$ cat src/rtl/noc_pkg.sv
// Shared NoC definitions: flit layout, field ranges and TX FSM encoding.
// The router imports this package too, so field positions live only here.
package noc_pkg;
  localparam int FLIT_W   = 34;
  localparam int HEAD_BIT = 33;
  localparam int TAIL_BIT = 32;
  localparam int SRC_HI   = 31;
  localparam int SRC_LO   = 28;
  localparam int DST_HI   = 27;
  localparam int DST_LO   = 24;
  localparam int LEN_HI   = 3;
  localparam int LEN_LO   = 0;

  typedef logic [FLIT_W-1:0] flit_t;

  typedef enum logic [1:0] {
    TX_IDLE = 2'd0,
    TX_HEAD = 2'd1,
    TX_BODY = 2'd2
  } tx_state_t;

  // A zero-length packet is a single flit, so its head is also the tail.
  function automatic flit_t make_head(input logic [3:0] src, input logic [3:0] dst,
                                      input logic [3:0] len);
    flit_t f;
    f                 = '0;
    f[HEAD_BIT]       = 1'b1;
    f[TAIL_BIT]       = (len == 4'd0);
    f[SRC_HI:SRC_LO]  = src;
    f[DST_HI:DST_LO]  = dst;
    f[LEN_HI:LEN_LO]  = len;
    return f;
  endfunction
endpackage

$ cat src/rtl/noc_ni_if.sv
// Core-side and router-side signals of the network interface.
// Every channel is valid/ready (req/ack): a transfer happens on a rising edge
// where both are 1, and the sender holds its payload and valid/req until then.
interface noc_ni_if;
  import noc_pkg::*;

  logic        cmd_valid;
  logic        cmd_ready;
  logic [3:0]  cmd_dst;
  logic [3:0]  cmd_len;
  logic        tx_valid;
  logic        tx_ready;
  logic [31:0] tx_data;
  flit_t       out_flit;
  logic        out_req;
  logic        in_ack;
  flit_t       in_flit;
  logic        in_req;
  logic        out_ack;
  logic        rx_valid;
  logic        rx_ready;
  logic [31:0] rx_data;
  logic        rx_head;
  logic        rx_tail;
  logic        rx_err;
  logic [15:0] tx_pkt_cnt;
  logic [15:0] rx_pkt_cnt;
  tx_state_t   tx_state;

  modport slave (
    input  cmd_valid, cmd_dst, cmd_len, tx_valid, tx_data, in_ack,
           in_flit, in_req, rx_ready,
    output cmd_ready, tx_ready, out_flit, out_req, out_ack, rx_valid,
           rx_data, rx_head, rx_tail, rx_err, tx_pkt_cnt, rx_pkt_cnt, tx_state
  );

  modport master (
    output cmd_valid, cmd_dst, cmd_len, tx_valid, tx_data, in_ack,
           in_flit, in_req, rx_ready,
    input  cmd_ready, tx_ready, out_flit, out_req, out_ack, rx_valid,
           rx_data, rx_head, rx_tail, rx_err, tx_pkt_cnt, rx_pkt_cnt, tx_state
  );
endinterface

$ cat src/rtl/noc_fifo.sv
// Synchronous FIFO with occupancy counter; DEPTH must be a power of two.
module noc_fifo #(
  parameter int WIDTH = 34,
  parameter int DEPTH = 4
) (
  input  logic             clk,
  input  logic             rst,
  input  logic             push,
  input  logic             pop,
  input  logic [WIDTH-1:0] din,
  output logic [WIDTH-1:0] dout,
  output logic             full,
  output logic             empty
);
  localparam int AW = $clog2(DEPTH);
  localparam logic [AW:0] FULL_CNT = (AW+1)'(DEPTH);

  logic [WIDTH-1:0] mem [DEPTH];
  logic [AW-1:0]    wr_ptr, rd_ptr;
  logic [AW:0]      count;
  logic             do_push, do_pop;

  assign full    = (count == FULL_CNT);
  assign empty   = (count == '0);
  assign do_push = push && !full;
  assign do_pop  = pop && !empty;
  assign dout    = mem[rd_ptr];

  always_ff @(posedge clk or posedge rst) begin
    if (rst) begin
      wr_ptr <= '0;
      rd_ptr <= '0;
      count  <= '0;
    end else begin
      if (do_push) wr_ptr <= wr_ptr + 1'b1;
      if (do_pop)  rd_ptr <= rd_ptr + 1'b1;
      case ({do_push, do_pop})
        2'b10:   count <= count + 1'b1;
        2'b01:   count <= count - 1'b1;
        default: count <= count;
      endcase
    end
  end

  always_ff @(posedge clk) begin
    if (do_push) mem[wr_ptr] <= din;
  end
endmodule

$ cat src/rtl/noc_ni.sv
// Network interface: packetises core commands/words into flits towards the router
// and filters/queues flits from the router for the core.
module noc_ni
  import noc_pkg::*;
#(
  parameter int ID       = 0,
  parameter int RX_DEPTH = 4
) (
  input logic     clk,
  input logic     rst,
  noc_ni_if.slave ni
);
  localparam logic [3:0] MY_ID = 4'(ID);

  tx_state_t   state, state_nx;
  flit_t       flit_q, flit_nx;
  logic        req_q, req_nx;
  logic [3:0]  rem_q, rem_nx;
  logic [15:0] tx_cnt_q, tx_cnt_nx;
  logic        xfer, tx_rdy, load;

  // HEAD also accepts a word so the first body flit follows the head back to back.
  always_comb begin
    state_nx  = state;
    flit_nx   = flit_q;
    req_nx    = req_q;
    rem_nx    = rem_q;
    tx_cnt_nx = tx_cnt_q;
    xfer      = req_q && ni.in_ack;
    tx_rdy    = (state != TX_IDLE) && (rem_q != 4'd0) && (!req_q || ni.in_ack);
    load      = tx_rdy && ni.tx_valid;
    case (state)
      TX_IDLE: begin
        if (ni.cmd_valid) begin
          state_nx = TX_HEAD;
          flit_nx  = make_head(MY_ID, ni.cmd_dst, ni.cmd_len);
          req_nx   = 1'b1;
          rem_nx   = ni.cmd_len;
        end
      end
      default: begin
        if (load) begin
          flit_nx  = {1'b0, rem_q == 4'd1, ni.tx_data};
          req_nx   = 1'b1;
          rem_nx   = rem_q - 4'd1;
          state_nx = TX_BODY;
        end else if (xfer) begin
          req_nx = 1'b0;
          if (flit_q[TAIL_BIT]) begin
            state_nx  = TX_IDLE;
            tx_cnt_nx = tx_cnt_q + 16'd1;
          end else begin
            state_nx = TX_BODY;
          end
        end
      end
    endcase
  end

  always_ff @(posedge clk or posedge rst) begin
    if (rst) begin
      state    <= TX_IDLE;
      flit_q   <= '0;
      req_q    <= 1'b0;
      rem_q    <= '0;
      tx_cnt_q <= '0;
    end else begin
      state    <= state_nx;
      flit_q   <= flit_nx;
      req_q    <= req_nx;
      rem_q    <= rem_nx;
      tx_cnt_q <= tx_cnt_nx;
    end
  end

  assign ni.cmd_ready  = (state == TX_IDLE);
  assign ni.tx_ready   = tx_rdy;
  assign ni.out_flit   = flit_q;
  assign ni.out_req    = req_q;
  assign ni.tx_pkt_cnt = tx_cnt_q;
  assign ni.tx_state   = state;

  logic        full, empty, accept, push;
  logic        in_pkt_q, in_pkt_nx, drop_q, drop_nx, err_nx, err_q;
  logic [15:0] rx_cnt_q, rx_cnt_nx;
  flit_t       head_flit;

  // Foreign packets and stray body flits are still acked so the router never stalls on them.
  assign accept = ni.in_req && !full;

  always_comb begin
    push      = 1'b0;
    err_nx    = 1'b0;
    in_pkt_nx = in_pkt_q;
    drop_nx   = drop_q;
    rx_cnt_nx = rx_cnt_q;
    if (accept) begin
      if (ni.in_flit[HEAD_BIT]) begin
        if (ni.in_flit[DST_HI:DST_LO] == MY_ID) begin
          push      = 1'b1;
          drop_nx   = 1'b0;
          in_pkt_nx = !ni.in_flit[TAIL_BIT];
          if (ni.in_flit[TAIL_BIT]) rx_cnt_nx = rx_cnt_q + 16'd1;
        end else begin
          err_nx    = 1'b1;
          in_pkt_nx = 1'b0;
          drop_nx   = !ni.in_flit[TAIL_BIT];
        end
      end else if (drop_q) begin
        if (ni.in_flit[TAIL_BIT]) drop_nx = 1'b0;
      end else if (in_pkt_q) begin
        push = 1'b1;
        if (ni.in_flit[TAIL_BIT]) begin
          in_pkt_nx = 1'b0;
          rx_cnt_nx = rx_cnt_q + 16'd1;
        end
      end else begin
        err_nx = 1'b1;
      end
    end
  end

  always_ff @(posedge clk or posedge rst) begin
    if (rst) begin
      in_pkt_q <= 1'b0;
      drop_q   <= 1'b0;
      err_q    <= 1'b0;
      rx_cnt_q <= '0;
    end else begin
      in_pkt_q <= in_pkt_nx;
      drop_q   <= drop_nx;
      err_q    <= err_nx;
      rx_cnt_q <= rx_cnt_nx;
    end
  end

  noc_fifo #(.WIDTH(FLIT_W), .DEPTH(RX_DEPTH)) u_rx_fifo (
    .clk   (clk),
    .rst   (rst),
    .push  (push),
    .pop   (ni.rx_valid && ni.rx_ready),
    .din   (ni.in_flit),
    .dout  (head_flit),
    .full  (full),
    .empty (empty)
  );

  assign ni.out_ack    = !full;
  assign ni.rx_valid   = !empty;
  assign ni.rx_data    = head_flit[31:0];
  assign ni.rx_head    = head_flit[HEAD_BIT];
  assign ni.rx_tail    = head_flit[TAIL_BIT];
  assign ni.rx_err     = err_q;
  assign ni.rx_pkt_cnt = rx_cnt_q;
endmodule

$ cat src/flat_wrapper.sv
// flat-port wrapper written by rule: the top's interface ports become plain ports
module noc_ni_flat import noc_pkg::*;
#(
  parameter int ID       = 0,
  parameter int RX_DEPTH = 4
)
  (clk, rst, ni_cmd_valid, ni_cmd_dst, ni_cmd_len, ni_tx_valid, ni_tx_data, ni_in_ack, ni_in_flit, ni_in_req, ni_rx_ready, ni_cmd_ready, ni_tx_ready, ni_out_flit, ni_out_req, ni_out_ack, ni_rx_valid, ni_rx_data, ni_rx_head, ni_rx_tail, ni_rx_err, ni_tx_pkt_cnt, ni_rx_pkt_cnt, ni_tx_state);
  noc_ni_if ni_i ();
  input logic clk;
  input logic rst;
  input wire logic [$bits(ni_i.cmd_valid)-1:0] ni_cmd_valid;
  input wire logic [$bits(ni_i.cmd_dst)-1:0] ni_cmd_dst;
  input wire logic [$bits(ni_i.cmd_len)-1:0] ni_cmd_len;
  input wire logic [$bits(ni_i.tx_valid)-1:0] ni_tx_valid;
  input wire logic [$bits(ni_i.tx_data)-1:0] ni_tx_data;
  input wire logic [$bits(ni_i.in_ack)-1:0] ni_in_ack;
  input wire logic [$bits(ni_i.in_flit)-1:0] ni_in_flit;
  input wire logic [$bits(ni_i.in_req)-1:0] ni_in_req;
  input wire logic [$bits(ni_i.rx_ready)-1:0] ni_rx_ready;
  output wire logic [$bits(ni_i.cmd_ready)-1:0] ni_cmd_ready;
  output wire logic [$bits(ni_i.tx_ready)-1:0] ni_tx_ready;
  output wire logic [$bits(ni_i.out_flit)-1:0] ni_out_flit;
  output wire logic [$bits(ni_i.out_req)-1:0] ni_out_req;
  output wire logic [$bits(ni_i.out_ack)-1:0] ni_out_ack;
  output wire logic [$bits(ni_i.rx_valid)-1:0] ni_rx_valid;
  output wire logic [$bits(ni_i.rx_data)-1:0] ni_rx_data;
  output wire logic [$bits(ni_i.rx_head)-1:0] ni_rx_head;
  output wire logic [$bits(ni_i.rx_tail)-1:0] ni_rx_tail;
  output wire logic [$bits(ni_i.rx_err)-1:0] ni_rx_err;
  output wire logic [$bits(ni_i.tx_pkt_cnt)-1:0] ni_tx_pkt_cnt;
  output wire logic [$bits(ni_i.rx_pkt_cnt)-1:0] ni_rx_pkt_cnt;
  output wire logic [$bits(ni_i.tx_state)-1:0] ni_tx_state;
  assign ni_i.cmd_valid = ni_cmd_valid;
  assign ni_i.cmd_dst = ni_cmd_dst;
  assign ni_i.cmd_len = ni_cmd_len;
  assign ni_i.tx_valid = ni_tx_valid;
  assign ni_i.tx_data = ni_tx_data;
  assign ni_i.in_ack = ni_in_ack;
  assign ni_i.in_flit = ni_in_flit;
  assign ni_i.in_req = ni_in_req;
  assign ni_i.rx_ready = ni_rx_ready;
  assign ni_cmd_ready = ni_i.cmd_ready;
  assign ni_tx_ready = ni_i.tx_ready;
  assign ni_out_flit = ni_i.out_flit;
  assign ni_out_req = ni_i.out_req;
  assign ni_out_ack = ni_i.out_ack;
  assign ni_rx_valid = ni_i.rx_valid;
  assign ni_rx_data = ni_i.rx_data;
  assign ni_rx_head = ni_i.rx_head;
  assign ni_rx_tail = ni_i.rx_tail;
  assign ni_rx_err = ni_i.rx_err;
  assign ni_tx_pkt_cnt = ni_i.tx_pkt_cnt;
  assign ni_rx_pkt_cnt = ni_i.rx_pkt_cnt;
  assign ni_tx_state = ni_i.tx_state;
  noc_ni #(.ID(ID), .RX_DEPTH(RX_DEPTH)) u_core (.clk(clk), .rst(rst), .ni(ni_i));
endmodule
$ cat config.mk
export PLATFORM = ihp-sg13g2
export DESIGN_NAME = noc_ni_flat
export DESIGN_NICKNAME = d
export VERILOG_FILES = /design/src/rtl/noc_pkg.sv /design/src/rtl/noc_ni_if.sv /design/src/rtl/noc_fifo.sv /design/src/rtl/noc_ni.sv /design/src/flat_wrapper.sv
export SDC_FILE = /design/constraint.sdc
export NUM_CORES = 1
export LEC_CHECK = 0
export ABC_AREA = 1
export BUFFER_PORTS_ARGS = -buffer_cell sg13g2_buf_2
export CORE_UTILIZATION = 40
export DETAILED_ROUTE_END_ITERATION = 16
export GPL_TIMING_DRIVEN = 0
export SLEW_MARGIN = 5
export SYNTH_ARGS = -nofsm -noshare
export SYNTH_HDL_FRONTEND = slang
export SYNTH_SLANG_ARGS = --single-unit
export TNS_END_PERCENT = 100
$ cat constraint.sdc
create_clock -name clk -period 2.1 [get_ports clk]
set_input_delay 0.105 -clock clk [delete_from_list [all_inputs] [get_ports clk]]
set_output_delay 0.105 -clock clk [all_outputs]
set_load 0.02 [all_outputs]
==> results.md <==
- CTS root buf: buf_8
- Clock skew: 0.00548 ns
- Global-route wire length before repair: 63.4 mm
- Row count: 55
- Min Hold Slack: 0.0372 ns
- DRC: 0
- Io pins: 189
- Synthesized area per cell: 16.7 um2
- Vias per std cell: 5.64
- CP arrival: 2.09 ns
- CTS tree: done
- Leak Pwr: 1440 nW
- Post-synthesis register bit count: 219
- Vias in the first global route: 9012
- Nets: 1604
- Largest area contributor in the netlist: dfrbpq_1
- Post-synth cell types: 30
- Starting density of the core: 40.7%
- Die area: 0.0606 mm2
- Clock sink count: 219
- Worst hold path class: input pin to register
- Vias post-DR: 8580
- Final setup violation count: 0
- Final Hold Fails: 0
- Post-DP Area: 0.0210 mm2
- Remaining antenna violation count: 0
- Clock power frac: 24.0%
- Worst setup margin: 0.179 ns
- Max stage delay cell, worst path: dfrbpq_1
- Tmin final: 1.92 ns
- Grt ovf: 0
- Gpl congestion: 0.607
- CP Class: register to register
- Req. time, crit path: 2.27 ns
- # H-tree levels: 2
- Yosys warnings: 1
- Slew Viols, Final: 0
- Crit. End Element: register
- Status: completed
- Synthesis-to-finish area growth: 28.5%
- Initial drt markers: 478
- Pwr Density: 614 mW/mm2
- Most frequent cells after synthesis: 263 x nand2_1, 219 x dfrbpq_1, 181 x o21ai_1
- Buf+Inv Stages, Crit Path: 8
- Crit path launch type: register
- Share of cells above drive strength 1: 17.5%
- Tot Pwr: 0.0141 W
- Drt wl/cell: 27.8 um
- Clk pin slew, worst setup/hold paths: 0.03 ns
- Combinational group share of total power: 23.4%
- Synthesized instance count: 1066
- Final period util: 91.5%
- Clk buf depth: 3
- Max_cap viols: 0
- Max stage delay on crit path: 0.21 ns
- Fin util: 52.3%
- GR Util All Layers: 9.02%
- Final Cell Area: 0.0229 mm2
- Max-fanout violation count: 0
- CP cell instances: inv_4 -> nand2_2 -> inv_2 -> nand2_2 -> nand2_2 -> a21oi_2 -> nand2_2 -> inv_1 -> nand2_1 -> or2_1 -> buf_4 -> buf_4 -> buf_1 -> buf_4 -> buf_1 -> o21ai_1
- Total CTS buffers: 33
- Sequential share of the synthesized area: 60.2%
- Clock latency on the worst-skew pair: 0.30 ns
- Initial antenna violation count: 0
- Drt pass-1 iters: 5
- Worst vdd ir: 9230 uV
- Final HPWL DP: 31.9 mm
- Die width: 246 um
- Most frequent cell after synthesis: nand2_1
- Dpl ws: 0.132 ns
- Worst-margin pin slew: 0.271 ns
- Share of the synthesized area in the top cell type: 60.2%
- Unrepaired setup endpoints after global routing: no
- Core area: 0.0438 mm2
- Post CTS Setup Buffer Count: 0
- Top cells by area, synth: dfrbpq_1 60%, nand2_1 11%, o21ai_1 9.2%, a21oi_1 4.1%, inv_1 3.0%
- Internal Power: 0.0104 W
- Fmax: 0.521 GHz
- Dominant synthesized flop cell: dfrbpq_1
- Max-Slew Margin vs Limit: 89.2%
- Sw frac: 26.4%
- Cell mode on critical path: nand2_2
- Tap cells: 0
- Ant diodes: 0
- CP max FO: 8
- Seq pwr share: 52.6%
- Die H: 246 um
- Family with the most delay on the worst path: buffers and inverters
- WL final: 42.3 mm
- PortBufs: 188
- Sw power: 0.00371 W
- Post-synthesis cell area: 0.0178 mm2
- Largest net degree at the start of global routing: 9
[path summary, 6_finish.rpt]
kind	startpoint	to	slack, ns	depth (start not counted)
worst max register to register	u_core.u_rx_fifo.count[0]	u_core.u_rx_fifo.mem[1][15]	0.18	16
worst max-delay path	u_core.u_rx_fifo.count[0]	u_core.u_rx_fifo.mem[1][15]	0.18	16
min in group asynchronous	rst	u_core.u_rx_fifo.wr_ptr[1]	0.32	3
worst min register to register	u_core.ni.rx_pkt_cnt[15]	u_core.ni.rx_pkt_cnt[15]	0.28	1
worst min-delay path	ni_in_flit[20]	u_core.u_rx_fifo.mem[2][20]	0.04	3
max in group asynchronous	rst	u_core.ni.rx_pkt_cnt[7]	1.07	6
[area by class of cell]
class,instances,area [um2]
buffer,65,564
tie,136,987
multi-input combinational,678,5950
fill,2430,20900
timing repair buffer,287,2660
sequential,219,10700
inverter,103,577
clock buffer,34,1430
[registers in the layout, indices dropped and copies added, names as in the netlist, 2 cells and up]
register,cells
u_core.ni.tx_pkt_cnt,16
u_core.ni.out_flit,34
u_core.u_rx_fifo.count,3
u_core.rem_q,4
u_core.u_rx_fifo.mem,136
u_core.u_rx_fifo.wr_ptr,2
u_core.ni.rx_pkt_cnt,16
u_core.u_rx_fifo.rd_ptr,2
u_core.ni.tx_state,2
[worst register-to-register path, stage delays in order (launching register included)]
cell	delay (ns)
dfrbpq_1	0.21
inv_4	0.04
nand2_2	0.03
inv_2	0.04
nand2_2	0.04
nand2_2	0.07
a21oi_2	0.08
nand2_2	0.13
inv_1	0.11
nand2_1	0.11
or2_1	0.13
buf_4	0.08
buf_4	0.08
buf_1	0.18
buf_4	0.14
buf_1	0.18
o21ai_1	0.13
[stage by stage]
step	instances	setup TNS (ns)
6_report	1522	0
5_1_grt	1522	0
4_1_cts	1522	0
3_5_place_dp	1462	0
3_3_place_gp	1389	-19.98
2_1_floorplan	1201	0
[logic make-up after synthesis]
| kind of cell | Yosys count | synth area share (%) |
|---|---|---|
| simple gates | 343 | 14.9 |
| compound gates | 305 | 16.0 |
| flops | 219 | 60.2 |
| buf+inv | 168 | 6.40 |
| xor+xnor | 28 | 2.28 |
| mux | 2 | 0.204 |
| other cells | 1 | 0.0407 |
[power groups by stage]
stage | combinational [W] | sequential (W) | clock, W
after floorplan | 0.00170 | 0.00755 | 0
after global placement | 0.00304 | 0.00742 | 0
after detailed placement | 0.00324 | 0.00743 | 0
after CTS | 0.00328 | 0.00739 | 0.00341
after global routing | 0.00362 | 0.00747 | 0.00355
final | 0.00329 | 0.00740 | 0.00338
[timing repair]
| item | in CTS | in global routing |
|---|---|---|
| gates resized for setup | 0 | 1 |
| endpoints found under the hold margin | 26 | 0 |
| setup endpoints to repair | 0 | 7 |
| hold buffers | 26 | 0 |
[cell usage in the layout (no fill, tap or decap), drive strengths merged]
cell type and instances:
a21oi 82, dlygate4sd3 26, nor2b 7, mux2 2, a221oi 1, o21ai 181
nand3 8, a21o 5, nor2 34, nor3 12, a22oi 36, buf 360
nand4 5, or2 1, inv 103, nand2b 8, nand2 267, xnor2 21
tiehi 136, xor2 7, dfrbpq 219, nor4 1
[layer usage]
metal   vias up  part of all wire (%)  GRT usage [%]  routed length [um]
Metal5        -                     0              0                   0
Metal1     4444                     -              -                   -
Metal2     3967                    50           21.3               21200
Metal4        0                   2.5              0                1060
Metal3      169                    47           15.3               20100
Note: power is estimated with default switching activity, not from simulation.
